==> config.mk <==
export PLATFORM = ihp-sg13g2
export DESIGN_NAME = rsa_modexp_engine
export DESIGN_NICKNAME = d
export VERILOG_FILES = /design/src/rtl/rsa_pkg.sv /design/src/rtl/rsa_mont_mul.sv /design/src/rtl/rsa_modexp_engine.sv
export SDC_FILE = /design/constraint.sdc
export NUM_CORES = 1
export LEC_CHECK = 0
export BUFFER_PORTS_ARGS = -buffer_cell sg13g2_buf_2
export CORE_ASPECT_RATIO = 1.2
export CORE_MARGIN = 18
export CORE_UTILIZATION = 46
export DETAILED_ROUTE_END_ITERATION = 10
export GPL_TIMING_DRIVEN = 0
export SLEW_MARGIN = 10
export SYNTH_ARGS = -nofsm -noshare
export SYNTH_HDL_FRONTEND = slang
export SYNTH_SLANG_ARGS = --single-unit
==> constraint.sdc <==
create_clock -name clk -period 2.19 [get_ports clk]
set_input_delay 0.219 -clock clk [delete_from_list [all_inputs] [get_ports clk]]
set_output_delay 0.219 -clock clk [all_outputs]
set_load 0.01 [all_outputs]
==> src/rtl/rsa_pkg.sv <==
// Shared types and elaboration helpers for the RSA modular-exponentiation engine.
package rsa_pkg;

  // Top-level sequencing states of the square-and-always-multiply ladder.
  typedef enum logic [2:0] {
    IDLE      = 3'd0,
    CHECK     = 3'd1,
    TO_MONT   = 3'd2,
    SQR       = 3'd3,
    MUL       = 3'd4,
    FROM_MONT = 3'd5,
    DONE      = 3'd6
  } state_e;

  // Internal phases of one Montgomery multiplication.
  typedef enum logic [1:0] {
    MM_IDLE = 2'd0,
    MM_RUN  = 2'd1,
    MM_SUB  = 2'd2
  } mm_phase_e;

  // Number of radix-2^logr digit iterations in one Montgomery multiply.
  function automatic int num_digits(input int n_bit, input int logr);
    return n_bit / logr;
  endfunction

  // Legal configuration: digits tile the modulus, modulus odd and in range.
  function automatic bit cfg_ok(input int n_bit, input int n, input int logr);
    if (logr <= 32'sd0) begin
      return 1'b0;
    end else begin
      return ((n_bit % logr) == 32'sd0) && ((n % 32'sd2) == 32'sd1) &&
             (n > 32'sd0) && (n < (32'sd1 <<< n_bit));
    end
  endfunction

  // Digit count for the default 7-bit, radix-2 configuration.
  localparam int DEF_K = num_digits(32'sd7, 32'sd1);

endpackage

==> src/rtl/rsa_mont_mul.sv <==
// Radix-2^LOGR Montgomery multiplier: res = a*b*R^-1 mod N, fixed K+2 cycle latency.
// Inputs a and b must both be below N; the result is always below N.
module rsa_mont_mul
  import rsa_pkg::*;
#(
  parameter int N_BIT = 7,
  parameter int N = 79,
  parameter int LOGR = 1,
  parameter logic [LOGR-1:0] P = LOGR'(1'b1)
) (
  input  logic             clk,
  input  logic             rst_n,
  input  logic             go,
  input  logic [N_BIT-1:0] a,
  input  logic [N_BIT-1:0] b,
  output logic [N_BIT-1:0] res,
  output logic             rdy
);

  localparam int K = num_digits(N_BIT, LOGR);
  localparam int TW = N_BIT + LOGR + 1;
  localparam int CW = (K > 1) ? $clog2(K) : 1;
  localparam logic [TW-1:0] N_T = TW'(N);
  localparam logic [CW-1:0] K_LAST = CW'(K - 1);

  mm_phase_e        phase_r;
  logic [CW-1:0]    cnt_r;
  logic [N_BIT-1:0] a_r;
  logic [N_BIT-1:0] b_r;
  logic [TW-1:0]    t_r;
  logic [N_BIT-1:0] res_r;
  logic             rdy_r;

  logic [LOGR-1:0]  a_dig_s;
  logic [LOGR-1:0]  u_s;
  logic [TW-1:0]    sum1_s;
  logic [TW-1:0]    sum2_s;
  logic [TW-1:0]    t_next_s;

  // One digit step: add a_i*b, pick u to clear the low digit, add u*N, shift out.
  always_comb begin
    a_dig_s  = a_r[LOGR-1:0];
    sum1_s   = t_r + (TW'(a_dig_s) * TW'(b_r));
    u_s      = sum1_s[LOGR-1:0] * P;
    sum2_s   = sum1_s + (TW'(u_s) * N_T);
    t_next_s = sum2_s >> LOGR;
  end

  // Load, iterate K digits, then one conditional subtract producing res/rdy.
  always_ff @(posedge clk or negedge rst_n) begin
    if (!rst_n) begin
      phase_r <= MM_IDLE;
      cnt_r   <= {CW{1'b0}};
      a_r     <= {N_BIT{1'b0}};
      b_r     <= {N_BIT{1'b0}};
      t_r     <= {TW{1'b0}};
      res_r   <= {N_BIT{1'b0}};
      rdy_r   <= 1'b0;
    end else begin
      rdy_r <= 1'b0;
      case (phase_r)
        MM_IDLE: begin
          if (go) begin
            a_r     <= a;
            b_r     <= b;
            t_r     <= {TW{1'b0}};
            cnt_r   <= {CW{1'b0}};
            phase_r <= MM_RUN;
          end else begin
            phase_r <= MM_IDLE;
          end
        end
        MM_RUN: begin
          t_r <= t_next_s;
          a_r <= a_r >> LOGR;
          if (cnt_r == K_LAST) begin
            phase_r <= MM_SUB;
          end else begin
            cnt_r <= cnt_r + CW'(1'b1);
          end
        end
        MM_SUB: begin
          res_r   <= N_BIT'((t_r >= N_T) ? (t_r - N_T) : t_r);
          rdy_r   <= 1'b1;
          phase_r <= MM_IDLE;
        end
        default: begin
          phase_r <= MM_IDLE;
        end
      endcase
    end
  end

  assign res = res_r;
  assign rdy = rdy_r;

endmodule

==> src/rtl/rsa_modexp_engine.sv <==
// Constant-time RSA modular exponentiation: data_out = data_in^exp_in mod N.
// Montgomery-domain square-and-always-multiply ladder; every multiply is issued
// in the same cycle the previous one reports rdy, so latency is exponent-independent.
module rsa_modexp_engine
  import rsa_pkg::*;
#(
  parameter int N_BIT = 7,
  parameter int N = 79,
  parameter int LOGR = 1,
  parameter logic [LOGR-1:0] P = LOGR'(1'b1),
  parameter int RMODN = 49,
  parameter int R2MODN = 31,
  parameter int E_BIT = 8
) (
  input  logic             clk,
  input  logic             rst_n,
  input  logic             start,
  input  logic [N_BIT-1:0] data_in,
  input  logic [E_BIT-1:0] exp_in,
  output logic [N_BIT-1:0] data_out,
  output logic             done,
  output logic             busy,
  output logic             err
);

  localparam int BW = (E_BIT > 1) ? $clog2(E_BIT) : 1;
  localparam logic [BW-1:0]    BIT_TOP  = BW'(E_BIT - 1);
  localparam logic [N_BIT-1:0] N_V      = N_BIT'(N);
  localparam logic [N_BIT-1:0] RMODN_V  = N_BIT'(RMODN);
  localparam logic [N_BIT-1:0] R2MODN_V = N_BIT'(R2MODN);
  localparam logic [N_BIT-1:0] ONE_V    = N_BIT'(1);

  if (!cfg_ok(N_BIT, N, LOGR)) begin : g_cfg_bad
    $error("rsa_modexp_engine: N_BIT must be a multiple of LOGR and N must be odd and below 2^N_BIT");
  end

  state_e           state_r;
  state_e           state_nxt_s;
  logic [N_BIT-1:0] x_r;
  logic [E_BIT-1:0] exp_r;
  logic [BW-1:0]    bit_r;
  logic [N_BIT-1:0] acc_r;
  logic [N_BIT-1:0] base_m_r;
  logic [N_BIT-1:0] data_out_r;
  logic             done_r;
  logic             busy_r;
  logic             err_r;

  logic             go_s;
  logic [N_BIT-1:0] op_a_s;
  logic [N_BIT-1:0] op_b_s;
  logic [N_BIT-1:0] mul_acc_s;
  logic [N_BIT-1:0] mm_res_s;
  logic             mm_rdy_s;

  rsa_mont_mul #(
    .N_BIT (N_BIT),
    .N     (N),
    .LOGR  (LOGR),
    .P     (P)
  ) u_mont_mul (
    .clk   (clk),
    .rst_n (rst_n),
    .go    (go_s),
    .a     (op_a_s),
    .b     (op_b_s),
    .res   (mm_res_s),
    .rdy   (mm_rdy_s)
  );

  // State register.
  always_ff @(posedge clk or negedge rst_n) begin
    if (!rst_n) begin
      state_r <= IDLE;
    end else begin
      state_r <= state_nxt_s;
    end
  end

  // Next state and multiplier operand selection; the next multiply is chained on rdy.
  always_comb begin
    state_nxt_s = state_r;
    go_s        = 1'b0;
    op_a_s      = acc_r;
    op_b_s      = acc_r;
    mul_acc_s   = exp_r[bit_r] ? mm_res_s : acc_r;
    case (state_r)
      IDLE: begin
        if (start) begin
          state_nxt_s = CHECK;
        end else begin
          state_nxt_s = IDLE;
        end
      end
      CHECK: begin
        if (x_r >= N_V) begin
          state_nxt_s = DONE;
        end else begin
          go_s        = 1'b1;
          op_a_s      = x_r;
          op_b_s      = R2MODN_V;
          state_nxt_s = TO_MONT;
        end
      end
      TO_MONT: begin
        if (mm_rdy_s) begin
          go_s        = 1'b1;
          op_a_s      = acc_r;
          op_b_s      = acc_r;
          state_nxt_s = SQR;
        end else begin
          state_nxt_s = TO_MONT;
        end
      end
      SQR: begin
        if (mm_rdy_s) begin
          go_s        = 1'b1;
          op_a_s      = mm_res_s;
          op_b_s      = base_m_r;
          state_nxt_s = MUL;
        end else begin
          state_nxt_s = SQR;
        end
      end
      MUL: begin
        if (mm_rdy_s) begin
          go_s   = 1'b1;
          op_a_s = mul_acc_s;
          if (bit_r == {BW{1'b0}}) begin
            op_b_s      = ONE_V;
            state_nxt_s = FROM_MONT;
          end else begin
            op_b_s      = mul_acc_s;
            state_nxt_s = SQR;
          end
        end else begin
          state_nxt_s = MUL;
        end
      end
      FROM_MONT: begin
        if (mm_rdy_s) begin
          state_nxt_s = DONE;
        end else begin
          state_nxt_s = FROM_MONT;
        end
      end
      DONE: begin
        state_nxt_s = IDLE;
      end
      default: begin
        state_nxt_s = IDLE;
      end
    endcase
  end

  // Operand capture, ladder accumulator, bit counter and result register.
  always_ff @(posedge clk or negedge rst_n) begin
    if (!rst_n) begin
      x_r        <= {N_BIT{1'b0}};
      exp_r      <= {E_BIT{1'b0}};
      bit_r      <= {BW{1'b0}};
      acc_r      <= {N_BIT{1'b0}};
      base_m_r   <= {N_BIT{1'b0}};
      data_out_r <= {N_BIT{1'b0}};
      err_r      <= 1'b0;
    end else begin
      case (state_r)
        IDLE: begin
          if (start) begin
            x_r   <= data_in;
            exp_r <= exp_in;
            bit_r <= BIT_TOP;
            err_r <= 1'b0;
          end
        end
        CHECK: begin
          if (x_r >= N_V) begin
            err_r      <= 1'b1;
            data_out_r <= {N_BIT{1'b0}};
          end else begin
            acc_r <= RMODN_V;
          end
        end
        TO_MONT: begin
          if (mm_rdy_s) begin
            base_m_r <= mm_res_s;
          end
        end
        SQR: begin
          if (mm_rdy_s) begin
            acc_r <= mm_res_s;
          end
        end
        MUL: begin
          if (mm_rdy_s) begin
            acc_r <= mul_acc_s;
            if (bit_r != {BW{1'b0}}) begin
              bit_r <= bit_r - BW'(1'b1);
            end
          end
        end
        FROM_MONT: begin
          if (mm_rdy_s) begin
            data_out_r <= mm_res_s;
          end
        end
        default: begin
          err_r <= err_r;
        end
      endcase
    end
  end

  // Registered status flags derived from the upcoming state.
  always_ff @(posedge clk or negedge rst_n) begin
    if (!rst_n) begin
      done_r <= 1'b0;
      busy_r <= 1'b0;
    end else begin
      done_r <= (state_nxt_s == DONE);
      busy_r <= (state_nxt_s != IDLE);
    end
  end

  assign data_out = data_out_r;
  assign done     = done_r;
  assign busy     = busy_r;
  assign err      = err_r;

endmodule

# == Word-level counts from Yosys, hierarchy flattened ==
# Cells that the tools add are included.
# op_classes
addsub,5
n_mul,2
n_lt_le_gt_ge,3
eq_ne,18
muxes,47
n_reduce_logical,20
# op_table
cell,n
$mux W7,13
$pmux W7 S3,3
$pmux W7 S2,2
$mux W3,9
$add A9 B8 Y9,2
$pmux W3 S6,1
$pmux W9 S2,1
$eq A3 B3 Y1 const B,4
$ne A2 B2 Y1 const B,6
$pmux W3 S2,2
$reduce_and A2 Y1,5
$ge A9 B7 Y1 const B,1
$mux W1,9
$mux W9,1
$reduce_and A3 Y1,3
$reduce_bool A3 Y1,3
$mul A1 B7 Y8,1
$mul A1 B7 Y8 const B,1
$reduce_bool A2 Y1,4
$ge A7 B7 Y1 const B,1
$sub A7 B7 Y7 const B,1
$eq A3 B2 Y1 const B,2
$logic_not A3 Y1,2
$ne A2 B1 Y1 const B,3
13 further kinds,15
# totals
reg_bits,81
input_bits,18
output_inout_bits,10
word_cells,112

# == Logic depth before layout (Yosys ltp) ==
# Gate-level depths: netlist of run 1.
# logic_depth
depth_word,7
ltp_mapped,13
ltp_nobuf,9

# == Modules after synthesis ==
# A second synthesis of run 1 with hierarchy kept.
# hier_totals
hier_cells,543
hier_area_um2,8721.1
# by_module_without_submodules
module,instances,cells_each,area_per_inst_um2,seq_area_each_um2
rsa_modexp_engine,1,279,4762.4,2204.5
rsa_mont_mul,1,264,3958.7,1714.6

# == Least setup slack after synthesis of run 1 ==
# No wires, ideal clock.
# synth_timing
kind,register -> register
startpoint,reg u_mont_mul.t_r[1]
endpoint,reg u_mont_mul.t_r[6]
setup_time_ns,0.128
t_arrival_ns,1.414
required_time_ns,2.062
setup_slack_ns,0.648
stages_incl_launch_ff,13
path_buffers,3
period_less_slack_ns,1.542
cell_sequence,dfrbpq_1 > buf_16 > a22oi_1 > o21ai_1 > buf_4 > a221oi_1 > buf_2 > nor3_1 > nor4_2 > xor2_1 > a21oi_2 > xnor2_1 > o21ai_1
# synth_between
elab_chain_len,3
# synth_rtl
element,line,rtl
from (decl),rsa_mont_mul.sv:30,logic [TW-1:0] t_r;
from (signal assigned),rsa_mont_mul.sv:56,t_r <= {TW{1'b0}};
from (signal assigned),rsa_mont_mul.sv:66,t_r <= {TW{1'b0}};
from (signal assigned),rsa_mont_mul.sv:74,t_r <= t_next_s;
$add A9 B8 Y9,rsa_mont_mul.sv:43,sum1_s = t_r + (TW'(a_dig_s) * TW'(b_r));
$add A9 B8 Y9,rsa_mont_mul.sv:45,sum2_s = sum1_s + (TW'(u_s) * N_T);
$pmux W9 S2,rsa_mont_mul.sv:61,case (phase_r)
# Every way passes these cells.
# A chain may end at the register's enable or synchronous reset.

# == Worst setup path in the final report of run 1 ==
# layout_timing
startpoint,reg x_r[2]
endpoint,reg u_mont_mul.a_r[4]
# layout_between
elab_chain_len,5
elab_cells_between_ends,9
cone_classes,order compare: 1; eq/ne: 1; mux: 6; reduce/logical: 1
# layout_rtl
element,line,rtl
from (decl),rsa_modexp_engine.sv:39,logic [N_BIT-1:0] x_r;
from (signal assigned),rsa_modexp_engine.sv:159,x_r <= {N_BIT{1'b0}};
from (signal assigned),rsa_modexp_engine.sv:170,x_r <= data_in;
$ge A7 B7 Y1 (*),rsa_modexp_engine.sv:96,if (x_r >= N_V) begin
$mux W7 / $mux W1 (equally long branches),rsa_modexp_engine.sv:96,
$pmux W7 S3 / $pmux W1 S2 (equally long branches),rsa_modexp_engine.sv:87,case (state_r)
$mux W7 / $ne A2 B2 Y1 (equally long branches),--,
$pmux W7 S2 / $reduce_and A2 Y1 (equally long branches),--,
to (signal assigned),rsa_mont_mul.sv:54,a_r <= {N_BIT{1'b0}};
to (signal assigned),rsa_mont_mul.sv:75,a_r <= a_r >> LOGR;
to (decl),rsa_mont_mul.sv:28,logic [N_BIT-1:0] a_r;
# Mark *: on every way between the ends. The rest lies on a longest branch, timed or not. The select of a mux whose other input is x is not followed.

==> flow_metrics.env, run 1 <==
export IMPL_run_status="finished, violations left"
export IMPL_violated_checks="fanout limit"
export IMPL_detail_route_wirelength_metal2_mm=8.13
export IMPL_post_synth_top_area_fraction_pct=46.8
export IMPL_insertion_delay_to_the_later_sink_of_the_worst_skew_pair_ns=0.29
export IMPL_netlist_top_cell_by_area="dfrbpq_1"
export IMPL_synth_seq_area_share_pct=46.8
export IMPL_cts_hold_fix_buffers=0
export IMPL_tritoncts_num_sinks=80
export IMPL_cp_num_buf_inv=4
export IMPL_finClkSkew_ns=0.00989
export IMPL_slew_violations=0
export IMPL_cts_tree="done"
export IMPL_std_cell_rows=38
export IMPL_crit_arrival_ns=2.08
export IMPL_fanout_violations=1
export IMPL_number_of_buffers_added_by_the_clock_tree_synthesis_step=17
export IMPL_synth_lib_cells_used_distinct=35
export IMPL_grt_first_pass_wirelength_mm=26.4
export IMPL_layout_min_cycle_time_ns=1.93
export IMPL_report_final_setup_viol=0
export IMPL_drt_pass1_iterations=5
export IMPL_postCtsSetupBuffers=0
export IMPL_netlist_top_cells_area="dfrbpq_1 (47%), o21ai_1 (7.0%), nand2_1 (6.2%), mux2_1 (5.4%), a221oi_1 (3.3%)"
export IMPL_max_clock_path_buffers=2
export IMPL_crit_fanout=8
export IMPL_globalRouteOverflowTotal=0
export IMPL_worst_slew_margin_relative_to_its_limit_pct=86.7
export IMPL_p_leak_uw=0.554
export IMPL_hp_class="in2reg"
export IMPL_whs_path_depth=2
export IMPL_dp_hpwl_mm=12.6
export IMPL_syn_area_per_cell_um2=15.9
export IMPL_clk_root_buffer_cell="buf_8"
export IMPL_critPathCaptureType="flop"
export IMPL_worst_path_largest_cell_delay_ns=0.22
export IMPL_critical_path_startpoint_type="flop"
export IMPL_coreArea_um2=17700
export IMPL_cell_type_of_the_slowest_stage_on_the_worst_timing_path="buf_1"
export IMPL_synthesis_area_um2=8380
export IMPL_antenna_found_initial=0
export IMPL_worst_ir_drop_vdd_uv=8370
export IMPL_path_common_cell="buf_1"
export IMPL_grt_start_max_net_pins=17
export IMPL_whs_endpoint="exp_r[4]"
export IMPL_f_max_ghz=0.519
export IMPL_first_global_vias=4161
export IMPL_synth_fp_nets=545
export IMPL_most_common_layout_cells="dfrbpq_1 (80), buf_1 (73), nand2_1 (72)"
export IMPL_crit_path_cell_trace="and4_1 > o21ai_1 > and2_1 > a221oi_1 > or3_1 > buf_2 > buf_1 > buf_1 > buf_1 > a21oi_1 > o21ai_1"
export IMPL_timing_rr_end="u_mont_mul.a_r[4]"
export IMPL_hold_ws_ns=0.120
export IMPL_layout_nets=632
export IMPL_hold_viol_final=0
export IMPL_startpoint="x_r[2]"
export IMPL_clock_h_tree_levels=4
export IMPL_post_route_cells_drive_above_1_share_pct=10.8
export IMPL_timing_hold_worst_start="exp_in[4]"
export IMPL_powerDensity_nw_per_um2=643
export IMPL_grt_usage_pct=7.79
export IMPL_num_vias=4035
export IMPL_slew_of_the_pin_with_the_lowest_slew_margin_ns=0.334
export IMPL_avgViaCountPerCell=6.59
export IMPL_grt_setup_unrepaired="no"
export IMPL_die_w_um=159
export IMPL_final_antenna_net_count=0
export IMPL_clkTransAtPathRegs_ns=0.03
export IMPL_fin_tns_setup_ns=0
export IMPL_metal3_length_mm=7.18
export IMPL_finalWirelength_mm=16.0
export IMPL_most_common_cell_after_layout_fill_and_taps_aside="dfrbpq_1"
export IMPL_yosys_register_bits=80
export IMPL_io_buffer_count=27
export IMPL_most_common_flop_cell_mapped_by_yosys="dfrbpq_1"
export IMPL_cts_resized_gates=0
export IMPL_worst_setup_path_type="reg2reg"
export IMPL_ff2ff_path_depth=11
export IMPL_syn_inst=527
export IMPL_design_die_area_um2=29300
export IMPL_initial_standard_cell_utilization_of_the_core_pct=47.5
export IMPL_nWellTaps=0
export IMPL_layout_worst_path_cycle_share_pct=88.0
export IMPL_design_portCount=28
export IMPL_maxCapViolCount=0
export IMPL_drt_drc_violations_left=0
export IMPL_ys_warn_count=1
export IMPL_metal4WireLength_um=701
export IMPL_regToRegStartpoint="x_r[2]"
export IMPL_antenna_cells=0
export IMPL_die_height_um=184
export IMPL_syn2layout_area_growth_pct=15.4
export IMPL_critPathRequiredTime_ns=2.34
export IMPL_timing_critical_path_max_delay_family="buffers and inverters"
export IMPL_gp_congestion=0.499
export IMPL_drt_iter0_markers=297
export IMPL_reg2reg_setup_slack_ns=0.26
export IMPL_drt_wirelength_per_cell_um=26.2
## area by class of cell
type,count,area [µm²]
plain buffers,46,435
clock buffers,17,749
fillers,984,7980
inverters,22,120
multi-input cells,379,3910
flip-flops and latches,80,3920
repair buffers,68,543
## cells in the mapped netlist, types with 18 or more instances
cell / n
a21oi_1: 25
nor2b_1: 18
o21ai_1: 65
dfrbpq_1: 80
a221oi_1: 19
inv_1: 22
nand2_1: 72
mux2_1: 25
nor2_1: 28
nand3_1: 20
buf_1: 32
## worst register-to-register path, stage by stage (launching register included)
cell and delay (ns):
dfrbpq_1 0.20, and4_1 0.17, o21ai_1 0.15, and2_1 0.15
a221oi_1 0.16, or3_1 0.13, buf_2 0.10, buf_1 0.16
buf_1 0.15, buf_1 0.22, a21oi_1 0.11, o21ai_1 0.10
## per-stage QoR
| stage | setup WS (ns) | instances | utilization [%] | area [µm²] | total power [µW] |
|---|---|---|---|---|---|
| after global routing | 0.0298 | 612 | 54.8 | 9670 | 6560 |
| final | 0.264 | 612 | 54.8 | 9670 | 6220 |
| after floorplan | 0.648 | 527 | - | 8380 | 4120 |
| after CTS | 0.219 | 612 | 54.8 | 9670 | 6240 |
| after detailed placement | 0.233 | 595 | 50.6 | 8920 | 4680 |
| after global placement | 0.482 | 554 | 48.9 | 8630 | 4530 |
## metal layers
layer	vias to the layer above	share of wire (%)	track usage, %
Metal1	2058	-	-
Metal5	-	0.050	0
Metal3	120	45	12.0
Metal2	1855	51	20.2
Metal4	2	4.4	0
## how the worst max path moves through the flow
stage / depth (start not counted) / slack [ns] / endpoint
3_5_place_dp: 11 / 0.23 / u_mont_mul.a_r[5]
5_1_grt: 11 / 0.03 / u_mont_mul.a_r[4]
3_3_place_gp: 12 / 0.48 / u_mont_mul.t_r[6]
2_1_floorplan: 12 / 0.65 / u_mont_mul.t_r[6]
4_1_cts: 11 / 0.22 / u_mont_mul.a_r[3]
6_report: 11 / 0.26 / u_mont_mul.a_r[4]
## logic make-up (layout without fill, tap and decap cells)
logic type,Yosys count,count (layout),synth area share [%]
buffers and inverters,68,153,6.63
multiplexers,27,27,6.32
XOR/XNOR,18,18,3.12
AND/OR/NAND/NOR,200,200,20.6
flip-flops,80,80,46.8
AO/OA/AOI/OAI,134,134,16.6
## flip-flops by register name, indices dropped and copies added, names as in the netlist
| signal | cells |
|---|---|
| exp_r | 8 |
| x_r | 7 |
| err | 1 |
| u_mont_mul.phase_r | 2 |
| u_mont_mul.cnt_r | 3 |
| u_mont_mul.b_r | 7 |
| acc_r | 7 |
| bit_r | 3 |
| u_mont_mul.t_r | 8 |
| state_r | 3 |
| done | 1 |
| u_mont_mul.rdy | 1 |
| u_mont_mul.res | 7 |
| busy | 1 |
| base_m_r | 7 |
| data_out | 7 |
| u_mont_mul.a_r | 7 |
## power by group
| group | total, µW | switching (µW) | internal (µW) |
|---|---|---|---|
| registers | 2800 | 193 | 2610 |
| logic | 1880 | 1080 | 799 |
| clock network | 1540 | 452 | 1090 |
| total | 6220 | 1720 | 4500 |
Power figures use the tool's default switching activity.
==> run 2, diff against run 1 <==
--- a/config.mk
+++ b/config.mk
@@ -11,6 +11,7 @@
 export CORE_UTILIZATION = 46
 export DETAILED_ROUTE_END_ITERATION = 10
 export GPL_TIMING_DRIVEN = 0
+export REMOVE_ABC_BUFFERS = 1
 export SLEW_MARGIN = 10
 export SYNTH_ARGS = -nofsm -noshare
 export SYNTH_HDL_FRONTEND = slang
==> flow_metrics.env, run 2 (synthesis gave the netlist of run 1 again) <==
export IMPL_final_core_util_pct=53.0
export IMPL_drt_iter0_markers=285
export IMPL_grt_first_pass_wirelength_mm=25.0
export IMPL_fanout_violations=1
export IMPL_die_height_um=184
export IMPL_insertion_delay_to_the_later_sink_of_the_worst_skew_pair_ns=0.30
export IMPL_final_antenna_net_count=0
export IMPL_worst_slew_margin_relative_to_its_limit_pct=87.2
export IMPL_drt_drc_violations_left=0
export IMPL_hold_ws_ns=0.118
export IMPL_coreArea_um2=17700
export IMPL_critPathRequiredTime_ns=2.36
export IMPL_finalWirelength_mm=15.4
export IMPL_maxCapViolCount=0
export IMPL_crit_arrival_ns=2.19
export IMPL_dp_hpwl_mm=12.2
export IMPL_gp_congestion=0.503
export IMPL_post_route_cells_drive_above_1_share_pct=9.11
export IMPL_report_final_setup_viol=0
export IMPL_reg2reg_setup_slack_ns=0.17
export IMPL_clock_h_tree_levels=4
export IMPL_most_common_cell_after_layout_fill_and_taps_aside="dfrbpq_1"
export IMPL_worst_ir_drop_vdd_uv=7690
export IMPL_tritoncts_num_sinks=80
export IMPL_violated_checks="fanout limit"
export IMPL_largest_registers="exp_r (8), u_mont_mul.t_r (8)"
export IMPL_slew_of_the_pin_with_the_lowest_slew_margin_ns=0.320
export IMPL_number_of_buffers_added_by_the_clock_tree_synthesis_step=17
export IMPL_run_status="finished, violations left"
export IMPL_critPathCaptureType="flop"
export IMPL_clk_root_buffer_cell="buf_8"
export IMPL_slew_violations=0
export IMPL_globalRouteOverflowTotal=0
export IMPL_clkTransAtPathRegs_ns=0.03
export IMPL_p_leak_uw=0.577
export IMPL_fillers=970
export IMPL_grt_setup_unrepaired="no"
export IMPL_layout_min_cycle_time_ns=2.02
export IMPL_nWellTaps=0
export IMPL_num_vias=3934
export IMPL_first_global_vias=3946
export IMPL_grt_usage_pct=7.35
export IMPL_critical_path_startpoint_type="flop"
export IMPL_startpoint="x_r[5]"
export IMPL_drt_pass1_iterations=4
export IMPL_grt_start_max_net_pins=17
export IMPL_std_cell_rows=38
export IMPL_finalInstanceArea_um2=9360
export IMPL_worst_setup_path_type="reg2reg"
export IMPL_powerDensity_nw_per_um2=649
export IMPL_hold_viol_final=0
export IMPL_place_detailed_instances=564
export IMPL_hp_class="in2reg"
export IMPL_layout_nets=602
export IMPL_most_common_layout_cells="dfrbpq_1 (80), nand2_1 (72), o21ai_1 (65)"
export IMPL_cts_hold_fix_buffers=0
export IMPL_timing_hold_worst_start="exp_in[6]"
export IMPL_finClkSkew_ns=0.0156
export IMPL_antenna_found_initial=0
export IMPL_io_buffer_count=27
export IMPL_layout_worst_path_cycle_share_pct=92.2
export IMPL_drt_wirelength_per_cell_um=26.5
export IMPL_antenna_cells=0
export IMPL_crit_fanout=8
export IMPL_design_die_area_um2=29300
export IMPL_syn2layout_area_growth_pct=11.6
export IMPL_die_w_um=159
export IMPL_initial_standard_cell_utilization_of_the_core_pct=47.5
export IMPL_f_max_ghz=0.495
export IMPL_max_clock_path_buffers=2
export IMPL_avgViaCountPerCell=6.76
export IMPL_regToRegStartpoint="x_r[5]"
export IMPL_cts_tree="done"
export IMPL_instances_no_fill=582
export IMPL_design_portCount=28
export IMPL_placement_cell_area_um2=8600
==> run 2: worst paths after layout <==
check	end	cells past startpoint
max	u_mont_mul.t_r[7]	11
min	exp_r[6]	2
max reg2reg	u_mont_mul.t_r[7]	11
min reg2reg	data_out[5]	2
max in group asynchronous	u_mont_mul.b_r[0]	4
min in group asynchronous	u_mont_mul.t_r[7]	2
==> run 2: final cells by class <==
class | count | area (µm²) | share of cell area, %
inverter | 22 | 120 | 1.28
multi-input combinational | 379 | 3910 | 41.8
sequential | 80 | 3920 | 41.9
timing repair buffer | 84 | 660 | 7.06
clock buffer | 17 | 749 | 8.01
==> run 2: repair_timing <==
item / 4_1_cts / 5_1_grt
gates resized for setup: 0 / 0
hold endpoints to repair: 0 / 0
setup buffers: 0 / 1
setup endpoints to repair: 0 / 2
==> run 2: metrics by stage <==
stage               TNS [ns]  setup slack, ns  total power (µW)
global placement       -4.35           -0.303              4370
detailed placement         0            0.161              4520
global route               0          0.00329              6370
finish                     0            0.171              6070
floorplan                  0            0.136              3980
CTS                        0            0.143              6070
==> run 2: critical path, stage by stage, from the launching register on <==
cell,delay [ns]
dfrbpq_1,0.19
or2_1,0.11
o21ai_1,0.24
and2_1,0.18
a221oi_1,0.09
or3_1,0.16
buf_1,0.15
buf_1,0.20
or2_1,0.16
buf_1,0.15
and3_1,0.12
or4_1,0.15
==> run 2: routing by layer <==
layer	vias to the layer above	global-route usage (%)	wire, µm
Metal1	2004	-	-
Metal2	1810	19.3	8040
Metal3	118	10.9	6680
Metal4	2	0.361	718
Metal5	-	0	2
==> run 2: where the power goes <==
| group | internal, µW | switching, µW | total, µW |
|---|---|---|---|
| registers | 2610 | 218 | 2830 |
| logic | 693 | 1000 | 1700 |
| clock network | 1090 | 456 | 1550 |
| total | 4390 | 1680 | 6070 |
==> run 3, diff against run 2 <==
--- a/config.mk
+++ b/config.mk
@@ -9,10 +9,12 @@
 export CORE_ASPECT_RATIO = 1.2
 export CORE_MARGIN = 18
 export CORE_UTILIZATION = 46
+export CTS_CLUSTER_DIAMETER = 40
 export DETAILED_ROUTE_END_ITERATION = 10
 export GPL_TIMING_DRIVEN = 0
 export REMOVE_ABC_BUFFERS = 1
 export SLEW_MARGIN = 10
 export SYNTH_ARGS = -nofsm -noshare
 export SYNTH_HDL_FRONTEND = slang
+export SYNTH_HIERARCHICAL = 1
 export SYNTH_SLANG_ARGS = --single-unit
==> flow_metrics.env, run 3 <==
export IMPL_insertion_delay_to_the_later_sink_of_the_worst_skew_pair_ns=0.30
export IMPL_number_of_buffers_added_by_the_clock_tree_synthesis_step=17
export IMPL_powerDensity_nw_per_um2=358
export IMPL_post_synth_most_frequent_cells="dfrbpq_1 (80), nand2_1 (77), o21ai_1 (65)"
export IMPL_most_common_flop_cell_mapped_by_yosys="dfrbpq_1"
export IMPL_num_vias=4121
export IMPL_cts_hold_fix_buffers=0
export IMPL_grt_usage_pct=7.74
export IMPL_synthesized_area_fraction_occupied_by_and_or_nand_nor_cells_pct=20.6
export IMPL_avgViaCountPerCell=6.77
export IMPL_io_buffer_count=27
export IMPL_syn_inst=543
export IMPL_finalWirelength_mm=16.2
export IMPL_most_common_layout_cells="dfrbpq_1 (80), nand2_1 (77), o21ai_1 (65)"
export IMPL_most_common_cell_after_layout_fill_and_taps_aside="dfrbpq_1"
export IMPL_clock_h_tree_levels=4
export IMPL_layout_min_cycle_time_ns=1.97
export IMPL_synth_mux_area_share_pct=8.84
export IMPL_syn2layout_area_growth_pct=12.0
export IMPL_drt_drc_violations_left=0
export IMPL_f_max_ghz=0.509
export IMPL_slew_violations=0
export IMPL_final_antenna_net_count=0
export IMPL_grt_first_pass_wirelength_mm=26.3
export IMPL_clk_root_buffer_cell="buf_8"
export IMPL_initial_standard_cell_utilization_of_the_core_pct=47.2
export IMPL_p_leak_uw=0.599
export IMPL_worst_slew_margin_relative_to_its_limit_pct=77.4
export IMPL_yosysMostFrequentCell="dfrbpq_1"
export IMPL_worst_setup_path_type="reg2reg"
export IMPL_power_internal_uw=3010
export IMPL_fin_tns_setup_ns=0
export IMPL_die_w_um=162
export IMPL_power_share_switching_pct=13.9
export IMPL_synthesis_area_um2=8720
export IMPL_design_portCount=28
export IMPL_synth_lib_cells_used_distinct=39
export IMPL_grt_start_max_net_pins=17
export IMPL_gp_congestion=0.492
export IMPL_globalRouteOverflowTotal=0
export IMPL_post_synth_top_area_fraction_pct=44.9
export IMPL_slew_of_the_pin_with_the_lowest_slew_margin_ns=0.568
export IMPL_violated_checks="fanout limit"
export IMPL_synth_compound_area_share_pct=15.6
export IMPL_drt_pass1_iterations=4
export IMPL_power_frac_seq_pct=54.5
export IMPL_synth_comb_area_leader="simple AND/OR/NAND/NOR gates"
export IMPL_report_final_setup_viol=0
export IMPL_postCtsSetupBuffers=0
export IMPL_layout_nets=629
export IMPL_p_comb_share_pct=1.0
export IMPL_clock_power_share_pct=44.5
export IMPL_max_clock_path_buffers=2
export IMPL_die_height_um=187
export IMPL_crit_arrival_ns=2.14
export IMPL_netSwitchingPower_uw=486
export IMPL_crit_fanout=8
export IMPL_critical_path_startpoint_type="flop"
export IMPL_clkTransAtPathRegs_ns=0.03
export IMPL_place_detailed_instances=592
export IMPL_netlist_top_cell_by_area="dfrbpq_1"
export IMPL_cts_tree="done"
export IMPL_grt_setup_unrepaired="no"
export IMPL_layout_worst_path_cycle_share_pct=89.8
export IMPL_critPathRequiredTime_ns=2.37
export IMPL_run_status="finished, violations left"
export IMPL_hp_class="in2reg"
export IMPL_synthesized_area_fraction_occupied_by_xor_and_xnor_cells_pct=3.99
export IMPL_drt_wirelength_per_cell_um=26.6
export IMPL_antenna_cells=0
export IMPL_yosys_register_bits=80
export IMPL_drt_iter0_markers=272
export IMPL_syn_area_per_cell_um2=16.1
export IMPL_post_route_cells_drive_above_1_share_pct=10.0
export IMPL_fanout_violations=1
export IMPL_nWellTaps=0
export IMPL_dp_hpwl_mm=12.3
export IMPL_critPathCaptureType="flop"
export IMPL_ys_warn_count=4
export IMPL_worst_ir_drop_vdd_uv=4480
export IMPL_design_die_area_um2=30200
export IMPL_coreArea_um2=18500
export IMPL_antenna_found_initial=0
export IMPL_tritoncts_num_sinks=80
export IMPL_instances_no_fill=609
export IMPL_largest_registers="exp_r (8), u_mont_mul/t_r (8)"
export IMPL_netlist_top_cells_area="dfrbpq_1 (45%), mux2_1 (7.3%), o21ai_1 (6.8%), nand2_1 (6.4%), xnor2_1 (3.0%)"
export IMPL_first_global_vias=4049
export IMPL_synth_seq_area_share_pct=44.9
export IMPL_finClkSkew_ns=0.00717
export IMPL_std_cell_rows=39
export IMPL_hold_viol_final=0
export IMPL_maxCapViolCount=0
## run 3: cell families after synthesis
logic type / Yosys count
compound gates: 134
simple gates: 201
flops: 80
buf+inv: 64
mux: 40
xor+xnor: 24
## run 3: repair_timing
item / 4_1_cts / 5_1_grt
setup endpoints to repair: 5 / 10
gates resized for setup: 2 / 3
gates cloned: 0 / 0
## run 3: critical path, cell delays in order, from the launching register on
cell and delay, ns:
dfrbpq_1 0.20, buf_1 0.17, a22oi_1 0.14, nand2b_1 0.08, a221oi_1 0.34, or3_2 0.22
nand3_1 0.12, a221oi_1 0.24, nor3_1 0.10, or4_1 0.19, nand3_1 0.05
## run 3: metrics by stage
stage                     utilization, %  cell area [µm²]  hold slack [ns]  power, µW  worst slack [ns]
after floorplan                        -             8370            0.262       1920             0.474
after global placement              46.6             8610            0.272       1950            -0.139
after detailed placement            48.8             9010            0.276       1960           -0.0676
after CTS                           52.9             9770           0.0724       3520            0.0429
after global routing                52.9             9770           0.0605       3580            0.0369
final                               52.9             9770           0.0816       3500             0.224
## run 3: power by group through the flow
| stage | logic (µW) | clock network, µW | registers (µW) |
|---|---|---|---|
| 2_1_floorplan | 0.0565 | 0 | 1920 |
| 3_3_place_gp | 27.9 | 0 | 1920 |
| 3_5_place_dp | 34.5 | 0 | 1920 |
| 4_1_cts | 34.7 | 1580 | 1910 |
| 5_1_grt | 37.5 | 1640 | 1900 |
| 6_report | 33.6 | 1560 | 1910 |
## run 3: worst paths after layout
| check | startpoint | to | slack (ns) | cells after the start |
|---|---|---|---|---|
| worst max-delay path | u_mont_mul/t_r[4] | u_mont_mul/t_r[6] | 0.22 | 10 |
| worst min-delay path | data_in[3] | x_r[3] | 0.08 | 3 |
| worst max register to register | u_mont_mul/t_r[4] | u_mont_mul/t_r[6] | 0.22 | 10 |
| worst min register to register | base_m_r[4] | base_m_r[4] | 0.28 | 2 |
| max in group asynchronous | rst_n | u_mont_mul/res[1] | 1.21 | 5 |
| min in group asynchronous | rst_n | done | 0.44 | 3 |
## run 3: cell type report
cell class	instances	area [µm²]
Fill cell	1057	8700
Sequential cell	80	3920
Multi-Input combinational cell	399	4280
Timing Repair Buffer	82	653
Inverter	31	169
Clock buffer	17	749
## run 3: per-layer routing
layer / track usage, % / wire length (µm) / vias up
Metal3: 11.3 / 6880 / 141
Metal5: 0 / 7 / -
Metal2: 20.4 / 8400 / 1888
Metal4: 0.368 / 920 / 2
Metal1: - / - / 2090
